**src/rtl/fifo_rr_reader.sv**
```systemverilog
// fifo_rr_reader: round-robin drain of three legacy (non-show-ahead) FIFOs
// onto a valid/ready stream, with an Avalon-MM readback of status, the last
// delivered word and a wrapping pop counter.
module fifo_rr_reader #(
    parameter int DW   = 8,
    parameter int CNTW = 8
) (
    input  logic          clk,
    input  logic          reset,
    input  logic [DW-1:0] q1,
    input  logic [DW-1:0] q2,
    input  logic [DW-1:0] q3,
    input  logic          empty1,
    input  logic          empty2,
    input  logic          empty3,
    output logic          rdreq1,
    output logic          rdreq2,
    output logic          rdreq3,
    output logic [DW-1:0] out_data,
    output logic [1:0]    out_src,
    output logic          out_valid,
    input  logic          out_ready,
    input  logic          chipselect,
    input  logic          read,
    input  logic [2:0]    address,
    output logic [7:0]    readdata
);

    typedef enum logic [1:0] {
        ST_IDLE = 2'd0,
        ST_POP  = 2'd1,
        ST_CAPT = 2'd2,
        ST_HOLD = 2'd3
    } state_t;

    state_t          state_q, state_d;
    logic [1:0]      ptr_q, ptr_d;
    logic [1:0]      sel_q, sel_d;
    logic [DW-1:0]   data_q, data_d;
    logic [1:0]      src_q, src_d;
    logic            valid_q, valid_d;
    logic [CNTW-1:0] pop_cnt_q, pop_cnt_d;
    logic [DW-1:0]   last_word_q, last_word_d;
    logic [7:0]      readdata_q, readdata_d;

    logic [2:0]      empty_v;
    logic [1:0]      cand0, cand1, cand2;
    logic [1:0]      win;
    logic            win_vld;
    logic            pop_fire;
    logic            hs;

    // Source numbering is 1-based; 3 wraps back to 1.
    function automatic logic [1:0] next_src(input logic [1:0] f);
        return (f == 2'd3) ? 2'd1 : f + 2'd1;
    endfunction

    // An out-of-range source number is treated as empty so it never wins.
    function automatic logic src_empty(input logic [1:0] f, input logic [2:0] ev);
        case (f)
            2'd1:    return ev[0];
            2'd2:    return ev[1];
            2'd3:    return ev[2];
            default: return 1'b1;
        endcase
    endfunction

    assign empty_v = {empty3, empty2, empty1};
    assign hs      = valid_q && out_ready;

    // Priority scan starting at ptr: the most recently served FIFO is checked last.
    always_comb begin
        cand0   = ptr_q;
        cand1   = next_src(cand0);
        cand2   = next_src(cand1);
        win     = ptr_q;
        win_vld = 1'b1;
        if (!src_empty(cand0, empty_v)) begin
            win = cand0;
        end else if (!src_empty(cand1, empty_v)) begin
            win = cand1;
        end else if (!src_empty(cand2, empty_v)) begin
            win = cand2;
        end else begin
            win_vld = 1'b0;
        end
    end

    // Pop strobe is issued combinationally in IDLE so q is valid in POP;
    // gating with reset keeps a pop from being lost while reset is held.
    always_comb begin
        pop_fire = (state_q == ST_IDLE) && win_vld && reset;
        rdreq1   = pop_fire && (win == 2'd1);
        rdreq2   = pop_fire && (win == 2'd2);
        rdreq3   = pop_fire && (win == 2'd3);
    end

    // Next-state and datapath updates for the pop/capture/present sequence.
    always_comb begin
        state_d     = state_q;
        ptr_d       = ptr_q;
        sel_d       = sel_q;
        data_d      = data_q;
        src_d       = src_q;
        valid_d     = valid_q;
        pop_cnt_d   = pop_cnt_q;
        last_word_d = last_word_q;
        case (state_q)
            ST_IDLE: begin
                if (win_vld) begin
                    sel_d   = win;
                    state_d = ST_POP;
                end
            end
            ST_POP: begin
                case (sel_q)
                    2'd1:    data_d = q1;
                    2'd2:    data_d = q2;
                    default: data_d = q3;
                endcase
                src_d   = sel_q;
                valid_d = 1'b1;
                state_d = ST_CAPT;
            end
            ST_CAPT, ST_HOLD: begin
                if (hs) begin
                    valid_d     = 1'b0;
                    ptr_d       = next_src(sel_q);
                    pop_cnt_d   = pop_cnt_q + 1'b1;
                    last_word_d = data_q;
                    state_d     = ST_IDLE;
                end else begin
                    state_d = ST_HOLD;
                end
            end
            default: state_d = ST_IDLE;
        endcase
    end

    // Register-file readback; values are taken before any same-cycle handshake.
    always_comb begin
        readdata_d = readdata_q;
        if (chipselect && read) begin
            case (address)
                3'b100:  readdata_d = {3'b000, valid_q, empty3, empty2, empty1,
                                       (state_q == ST_IDLE)};
                3'b101:  readdata_d = 8'(last_word_q);
                3'b110:  readdata_d = 8'(pop_cnt_q);
                default: readdata_d = '0;
            endcase
        end
    end

    // State and datapath registers with synchronous active-low reset.
    always_ff @(posedge clk) begin
        if (!reset) begin
            state_q     <= ST_IDLE;
            ptr_q       <= 2'd1;
            sel_q       <= 2'd1;
            data_q      <= '0;
            src_q       <= '0;
            valid_q     <= 1'b0;
            pop_cnt_q   <= '0;
            last_word_q <= '0;
            readdata_q  <= '0;
        end else begin
            state_q     <= state_d;
            ptr_q       <= ptr_d;
            sel_q       <= sel_d;
            data_q      <= data_d;
            src_q       <= src_d;
            valid_q     <= valid_d;
            pop_cnt_q   <= pop_cnt_d;
            last_word_q <= last_word_d;
            readdata_q  <= readdata_d;
        end
    end

    assign out_data  = data_q;
    assign out_src   = src_q;
    assign out_valid = valid_q;
    assign readdata  = readdata_q;

endmodule
```
**config.mk**
```make
export PLATFORM = ihp-sg13g2
export DESIGN_NAME = fifo_rr_reader
export DESIGN_NICKNAME = d
export VERILOG_FILES = /design/src/rtl/fifo_rr_reader.sv
export SDC_FILE = /design/constraint.sdc
export NUM_CORES = 1
export LEC_CHECK = 0
export ABC_AREA = 1
export BUFFER_PORTS_ARGS = -buffer_cell sg13g2_buf_2
export CORE_UTILIZATION = 49
export CTS_CLUSTER_DIAMETER = 60
export DETAILED_ROUTE_END_ITERATION = 10
export MAX_ROUTING_LAYER = Metal4
export PLACE_DENSITY = 0.78
export SYNTH_ARGS = -nofsm -noshare
export SYNTH_HDL_FRONTEND = slang
export SYNTH_SLANG_ARGS = --single-unit
```
**constraint.sdc**
```tcl
create_clock -name clk -period 0.9 [get_ports clk]
set_input_delay 0.135 -clock clk [delete_from_list [all_inputs] [get_ports clk]]
set_output_delay 0.135 -clock clk [all_outputs]
set_load 0.1 [all_outputs]
```
==> metrics.md, run 1 <==
| Metric | Value |
|---|---|
| Outcome | finished with violations |
| Failing checks | setup timing |
| Sort of element at the end of the critical path | output port |
| Critical Path, Cell by Cell | xnor2_1 -> a21oi_1 -> o21ai_1 -> nand3_1 -> nand3_1 -> inv_1 -> nand2_2 -> nor2_2 -> buf_16 |
| Post-synth top cells | sg13g2_dfrbpq_1 (41), sg13g2_a21oi_1 (38), sg13g2_nand2_1 (31), sg13g2_inv_1 (29), sg13g2_o21ai_1 (28) |
| Worst path slowest cell | sg13g2_dfrbpq_2 |
| Most area-consuming cells after synthesis | sg13g2_dfrbpq_1 (52%), sg13g2_a21oi_1 (9.0%), sg13g2_o21ai_1 (6.6%), sg13g2_nand2_1 (5.9%), sg13g2_inv_1 (4.1%) |
| Power Dens Cells | 779 mW/mm2 |
| Input/output buffers | 56 |
| Total clock buffers created by CTS | 9 |
| Sink count of the clock tree | 41 |
| Library cell with the largest summed area after synthesis | sg13g2_dfrbpq_1 |
| Required time at the endpoint of the critical path | 0.76 ns |
| Total buffers and inverters traversed by the critical path | 2 |
| Maximum achievable frequency | 0.633 GHz |
| Metal4 track demand over resource in global routing | 0.0613% |
| Clk Latency, worst-skew pair | 0.22 ns |
| Post-route DRC | 0 |
| Metal2 WL | 4850 um |
| Synth Area per Inst | 15.2 um2 |
| Worst Setup SP | cand0[1] |
| Grt Metal3 use | 12.0% |
| Metal2 Usage GRT | 19.8% |
| Number of global-route vias before repair | 2278 |
| TritonCTS clock tree | built |
| Placed cells | 392 |
| Final critical-path share of the clock period | 175% |
| Grt total ovfl | 0 |
| Clock transition time at the flip-flop clock pins of the worst setup and hold paths | 0.04 ns |
| Post-detail-place hpwl | 6740 um |
| Clock Skew | 0.00582 ns |
| DR WL Metal3 | 3700 um |
| Number of warnings issued by yosys | 1 |
| Die height | 124 um |
| Worst Path Arrival | 1.44 ns |
| Library cell with the highest instance count after synthesis | sg13g2_dfrbpq_1 |
| Critical-path maximum fanout | 4 |
| Total count of max-transition violations in the final report | 0 |
| Share of final-layout standard cells stronger than drive strength 1 | 30.1% |
| Max-cap check violation count | 0 |
| Std cell rows | 23 |
| Setup repair after global routing missed its margin | true |
| Sequential-to-total area share from yosys stat | 52.3% |
| Root buffer cell | sg13g2_buf_4 |
| Number of register bits inferred by synthesis | 41 |
| Headroom to the max-slew limit | 91.2% |
| Number of routed nets with antenna violations | 0 |
| Number of filler instances in the final layout | 357 |
| Relative area change from synthesis to final layout | 46.5% |
| Largest net degree at the start of global routing | 9 |
| Count of inserted antenna diode cells | 0 |
| Worst reg-to-reg setup slack | -0.53 ns |
| Global-route wire length before repair | 13400 um |
| Hold endpoint | out_data[2] |
| Die ar. | 0.0153 mm2 |
| Family of cells with the greatest summed delay on the critical path | simple AND/OR/NAND/NOR gates |
| Setup violation total in the final timing report | 15 |
| Ys flop type | sg13g2_dfrbpq_1 |
| Leakage power | 164 nW |
| Area occupied by multi-input gates | 0.00165 mm2 |
| Proportion of netlist area held by the largest area contributor | 52.3% |
| Classification of the worst setup path | reg2out |
| Pre-CTS worst setup slack | -0.395 ns |
| Well-Tap Cells | 0 |
| Hold violation total from the final report | 0 |
| DR iter-0 viols | 95 |
| Worst Min Path Start | q3[2] |
| Worst Setup Slack, final | -0.679 ns |
| Path class of the lowest-slack min-delay path | in2reg |
| Final net count | 455 |
| Filler-free cell count of the finished design | 425 |
| Max Buffers Root-to-Sink | 2 |
| Placer congestion estimate | 0.710 |
| # IOs | 57 |
| Starting utilization of the core area | 50.3% |
| Cell depth of the worst min-delay path | 3 |
| Level count of the clock H-tree | 3 |
| Max-fanout violation count | 0 |
| Startpoint of the lowest-slack register-to-register path | cand0[1] |
| Vias post-DR | 2241 |
| CTS Hold Bufs | 0 |
| Endpoint of the lowest-slack register-to-register path | sel_q[0] |
| Total iterations of the first detailed-routing run | 4 |
| Metal4 WL | 351 um |
| Cell area after technology mapping | 0.00384 mm2 |
| Antenna violations before repair | 0 |
| Longest individual stage delay on the worst path | 0.22 ns |
| Standard cell area after detailed placement | 0.00512 mm2 |
| Storage cell area | 0.00202 mm2 |
| R2R depth | 11 |
| Average wire per cell in the routed design | 20.9 um |
| Final design instance area without fill | 0.00563 mm2 |
| Most Used Layer, Global Route | Metal2 |
| Shortest period the worst path allows | 1.58 ns |
| Syn Inst Count | 253 |
| Core box area | 0.00764 mm2 |
| Routed Wire Length | 8900 um |
| Cell type with the highest occurrence count on the critical path | sg13g2_nand3_1 |
| IR Drop Worst-Case VDD | 7880 uV |
| Crit path launch type | register |
| Number of distinct library cells after synthesis | 24 |
| Die Wd | 124 um |
| Transition at the pin with the smallest max-transition slack | 0.220 ns |
| Number of vias per cell | 5.27 |
| Combined global-route utilization of all metal layers | 10.8% |
-- worst max path at each step --
stage	to	depth (start not counted)
after floorplan	rdreq1	10
after global placement	rdreq1	10
after detailed placement	rdreq1	11
after CTS	rdreq3	11
after global routing	rdreq1	9
final	rdreq1	9
-- metal layers --
layer   share of wire [%]  vias up
Metal4                3.9        0
Metal3                 42       56
Metal2                 54      990
Metal1                  -     1195
Metal5                  0        -
-- registers in the layout, indices dropped and copies added, names as in the netlist --
signal,cells
cand0,2
last_word_q,8
out_data,8
out_src,2
out_valid,1
pop_cnt_q,8
readdata,8
sel_q,2
state_q,2
-- where the power goes --
part           switching [mW]  total, mW  internal (mW)
Clock                   0.421      0.811          0.391
Combinational           0.615      0.927          0.312
Sequential             0.0486       2.65           2.60
-- what timing repair did --
action | CTS | global route
setup buffers | 23 | 10
resized for setup | 9 | 35
gates cloned | 0 | 0
setup endpoints to repair | 20 | 31
pin swaps | 10 | 17
-- worst register-to-register path, stage by stage, from the launching register on --
cell and delay [ns]:
sg13g2_dfrbpq_2 0.22, sg13g2_xnor2_1 0.15, sg13g2_a21oi_1 0.11, sg13g2_o21ai_1 0.13
sg13g2_nand3_1 0.09, sg13g2_nand3_1 0.13, sg13g2_buf_1 0.11, sg13g2_nor2_2 0.11
sg13g2_buf_1 0.10, sg13g2_buf_1 0.07, sg13g2_buf_1 0.06, sg13g2_nor2_1 0.03
-- cell usage in the layout (no fill, tap or decap), drive strengths merged --
master,n
buf,133
tiehi,41
dfrbpq,41
inv,39
a21oi,38
nand2,36
o21ai,28
nor2,19
nand3,11
a22oi,11
nor2b,9
a221oi,7
nor3,7
xnor2,2
nand2b,2
nand4,1
-- cell families after synthesis --
kind of cell | Yosys count | share of synthesized area (%)
AO/OA/AOI/OAI | 84 | 21.3
XOR/XNOR | 2 | 0.756
buffers and inverters | 40 | 6.52
flip-flops | 41 | 52.3
other | 1 | 0.189
AND/OR/NAND/NOR | 85 | 18.9
-- per-stage QoR --
stage / utilization, % / TNS [ns] / hold slack [ns] / total power, mW
after floorplan: - / -2.49 / 0.245 / 3.21
after global placement: 67.0 / -1.77 / 0.278 / 3.49
after detailed placement: 67.0 / -2.55 / 0.285 / 3.51
after CTS: 71.0 / -3.67 / 0.0710 / 4.34
after global routing: 73.7 / -5.01 / 0.0635 / 4.55
final: 73.7 / -3.55 / 0.0851 / 4.39
-- final cells by class --
cell class                      instances  share of cell area [%]
Clock buffer                            9                    2.32
Clock inverter                          7                   0.677
Inverter                               32                    3.45
Multi-Input combinational cell        171                    29.3
Sequential cell                        41                    35.9
Tie cell                               41                    5.29
Timing Repair Buffer                  124                    23.1
Power figures use the tool's default switching activity.
==> run 2, diff against run 1 <==
==> constraint.sdc (replaced) <==
create_clock -name clk -period 0.9 [get_ports clk]
set_input_delay 0.135 -clock clk [delete_from_list [all_inputs] [get_ports clk]]
set_output_delay 0.135 -clock clk [all_outputs]
set_load 0.02 [all_outputs]
==> metrics.md, run 2 (synthesis results as in run 1) <==
| Metric | Value |
|---|---|
| Routed Wire Length | 8710 um |
| Global-route wire length before repair | 13600 um |
| Vias post-DR | 2175 |
| Leakage power | 173 nW |
| Sort of element at the end of the critical path | output port |
| Area occupied by multi-input gates | 0.00166 mm2 |
| Transition at the pin with the smallest max-transition slack | 0.182 ns |
| Power Dens Cells | 750 mW/mm2 |
| Required time at the endpoint of the critical path | 0.76 ns |
| Max Buffers Root-to-Sink | 2 |
| Total iterations of the first detailed-routing run | 4 |
| Clk Latency, worst-skew pair | 0.22 ns |
| Grt total ovfl | 0 |
| TritonCTS clock tree | built |
| Filler-free cell count of the finished design | 421 |
| Failing checks | setup timing |
| Level count of the clock H-tree | 3 |
| Number of filler instances in the final layout | 360 |
| Classification of the worst setup path | reg2out |
| Die ar. | 0.0153 mm2 |
| CTS Hold Bufs | 0 |
| Input/output buffers | 56 |
| DR iter-0 viols | 178 |
| Final hold slack | 0.0877 ns |
| Clock transition time at the flip-flop clock pins of the worst setup and hold paths | 0.05 ns |
| Number of routed nets with antenna violations | 0 |
| Well-Tap Cells | 0 |
| Critical-path maximum fanout | 6 |
| Standard cell area after detailed placement | 0.00504 mm2 |
| Core box area | 0.00764 mm2 |
| Antenna violations before repair | 0 |
| Max-fanout violation count | 0 |
| Post-detail-place hpwl | 6580 um |
| # IOs | 57 |
| Grt Metal3 use | 11.8% |
| DR WL Metal3 | 3600 um |
| Setup_tns | -2.73 ns |
| Die height | 124 um |
| Number of global-route vias before repair | 2318 |
| Share of final-layout standard cells stronger than drive strength 1 | 30.6% |
| Placed cells | 394 |
| Final net count | 451 |
| Final design instance area without fill | 0.00545 mm2 |
| Relative area change from synthesis to final layout | 41.8% |
| Combined global-route utilization of all metal layers | 10.8% |
| Max-cap check violation count | 0 |
| Setup violation total in the final timing report | 12 |
| Metal4 WL | 280 um |
| Hold violation total from the final report | 0 |
| Path class of the lowest-slack min-delay path | in2reg |
| Headroom to the max-slew limit | 92.7% |
| Starting utilization of the core area | 50.3% |
| Metal2 Usage GRT | 20.3% |
| Leading cell types in the layout, fill and taps excluded | sg13g2_buf_2 (63), sg13g2_buf_1 (46), sg13g2_tiehi (41), sg13g2_a21oi_1 (36), sg13g2_dfrbpq_1 (36) |
| Metal4 track demand over resource in global routing | 0% |
| Maximum achievable frequency | 0.695 GHz |
| Count of inserted antenna diode cells | 0 |
| Setup repair after global routing missed its margin | true |
| Die Wd | 124 um |
| IR Drop Worst-Case VDD | 3910 uV |
| Clock Skew | 0.00562 ns |
| Worst Setup Slack, final | -0.538 ns |
| Average wire per cell in the routed design | 20.7 um |
| Sum of internal, switching and leakage power | 4.09 mW |
| Total count of max-transition violations in the final report | 0 |
| Root buffer cell | sg13g2_buf_4 |
| Placer congestion estimate | 0.701 |
| Total clock buffers created by CTS | 9 |
| Metal2 WL | 4830 um |
| Post-route DRC | 0 |
| Number of vias per cell | 5.17 |
| Crit path launch type | register |
| Sink count of the clock tree | 41 |
| Outcome | finished with violations |
| Final critical-path share of the clock period | 160% |
| Worst Path Arrival | 1.30 ns |
| Largest net degree at the start of global routing | 9 |
| Std cell rows | 23 |
| Most common cell after layout, fill and taps aside | sg13g2_buf_2 |
| Shortest period the worst path allows | 1.44 ns |
| Storage cell area | 0.00202 mm2 |
| Most Used Layer, Global Route | Metal2 |
==> run 2: changes by cell type in the layout (fill, tap and decap cells not counted), moves of 3 or more <==
| cell | change |
|---|---|
| sg13g2_buf_1 | -5 |
| sg13g2_buf_4 | +5 |
| sg13g2_buf_16 | -4 |
| sg13g2_buf_8 | -3 |
| sg13g2_nand2_2 | -5 |
| sg13g2_nand2_1 | +5 |
| sg13g2_buf_2 | +3 |
==> run 2: final timing paths <==
check | from | to | slack, ns | depth (start not counted)
worst min-delay path | q3[5] | out_data[5] | 0.09 | 3
worst max-delay path | cand0[1] | rdreq3 | -0.54 | 11
worst max register to register | cand0[1] | sel_q[1] | -0.31 | 12
worst min register to register | last_word_q[6] | last_word_q[6] | 0.30 | 2
==> run 2: final cells by class <==
| class | count | area share [%] |
|---|---|---|
| flip-flops and latches | 41 | 37.0 |
| multi-input cells | 171 | 30.5 |
| repair buffers | 120 | 20.4 |
| tie cells | 41 | 5.46 |
| inverters | 32 | 3.60 |
| clock buffers | 9 | 2.40 |
| clock inverters | 7 | 0.699 |
==> run 2: what timing repair did <==
item / CTS / global route
setup endpoints to repair: 17 / 32
setup buffers: 10 / 11
resized for setup: 10 / 30
pin swaps: 10 / 12
==> run 2: stage by stage <==
stage          util [%]  worst slack (ns)
4_1_cts            69.4            -0.533
3_3_place_gp       66.0            -0.217
5_1_grt            71.4            -0.684
3_5_place_dp       66.0            -0.308
6_report           71.4            -0.538
2_1_floorplan         -            -0.187
==> run 2: worst max-delay path, stage by stage, from the launching register on <==
cell and delay, ns:
sg13g2_dfrbpq_2 0.22, sg13g2_xnor2_1 0.15, sg13g2_nand2_1 0.07, sg13g2_nand2_2 0.06, sg13g2_nor2b_2 0.09, sg13g2_inv_2 0.04
sg13g2_nand3_1 0.05, sg13g2_nand3_1 0.10, sg13g2_inv_1 0.08, sg13g2_nand2_2 0.07, sg13g2_nor2b_2 0.07, sg13g2_buf_8 0.09
==> run 2: per-layer routing <==
layer / part of all wire, % / up-vias
Metal2: 55 / 942
Metal1: - / 1196
Metal3: 41 / 37
Metal5: 0 / -
Metal4: 3.2 / 0
==> run 2: power breakdown <==
part / total [mW] / switching, mW / internal, mW
Sequential: 2.64 / 0.0474 / 2.60
Clock: 0.816 / 0.425 / 0.391
Combinational: 0.628 / 0.355 / 0.273
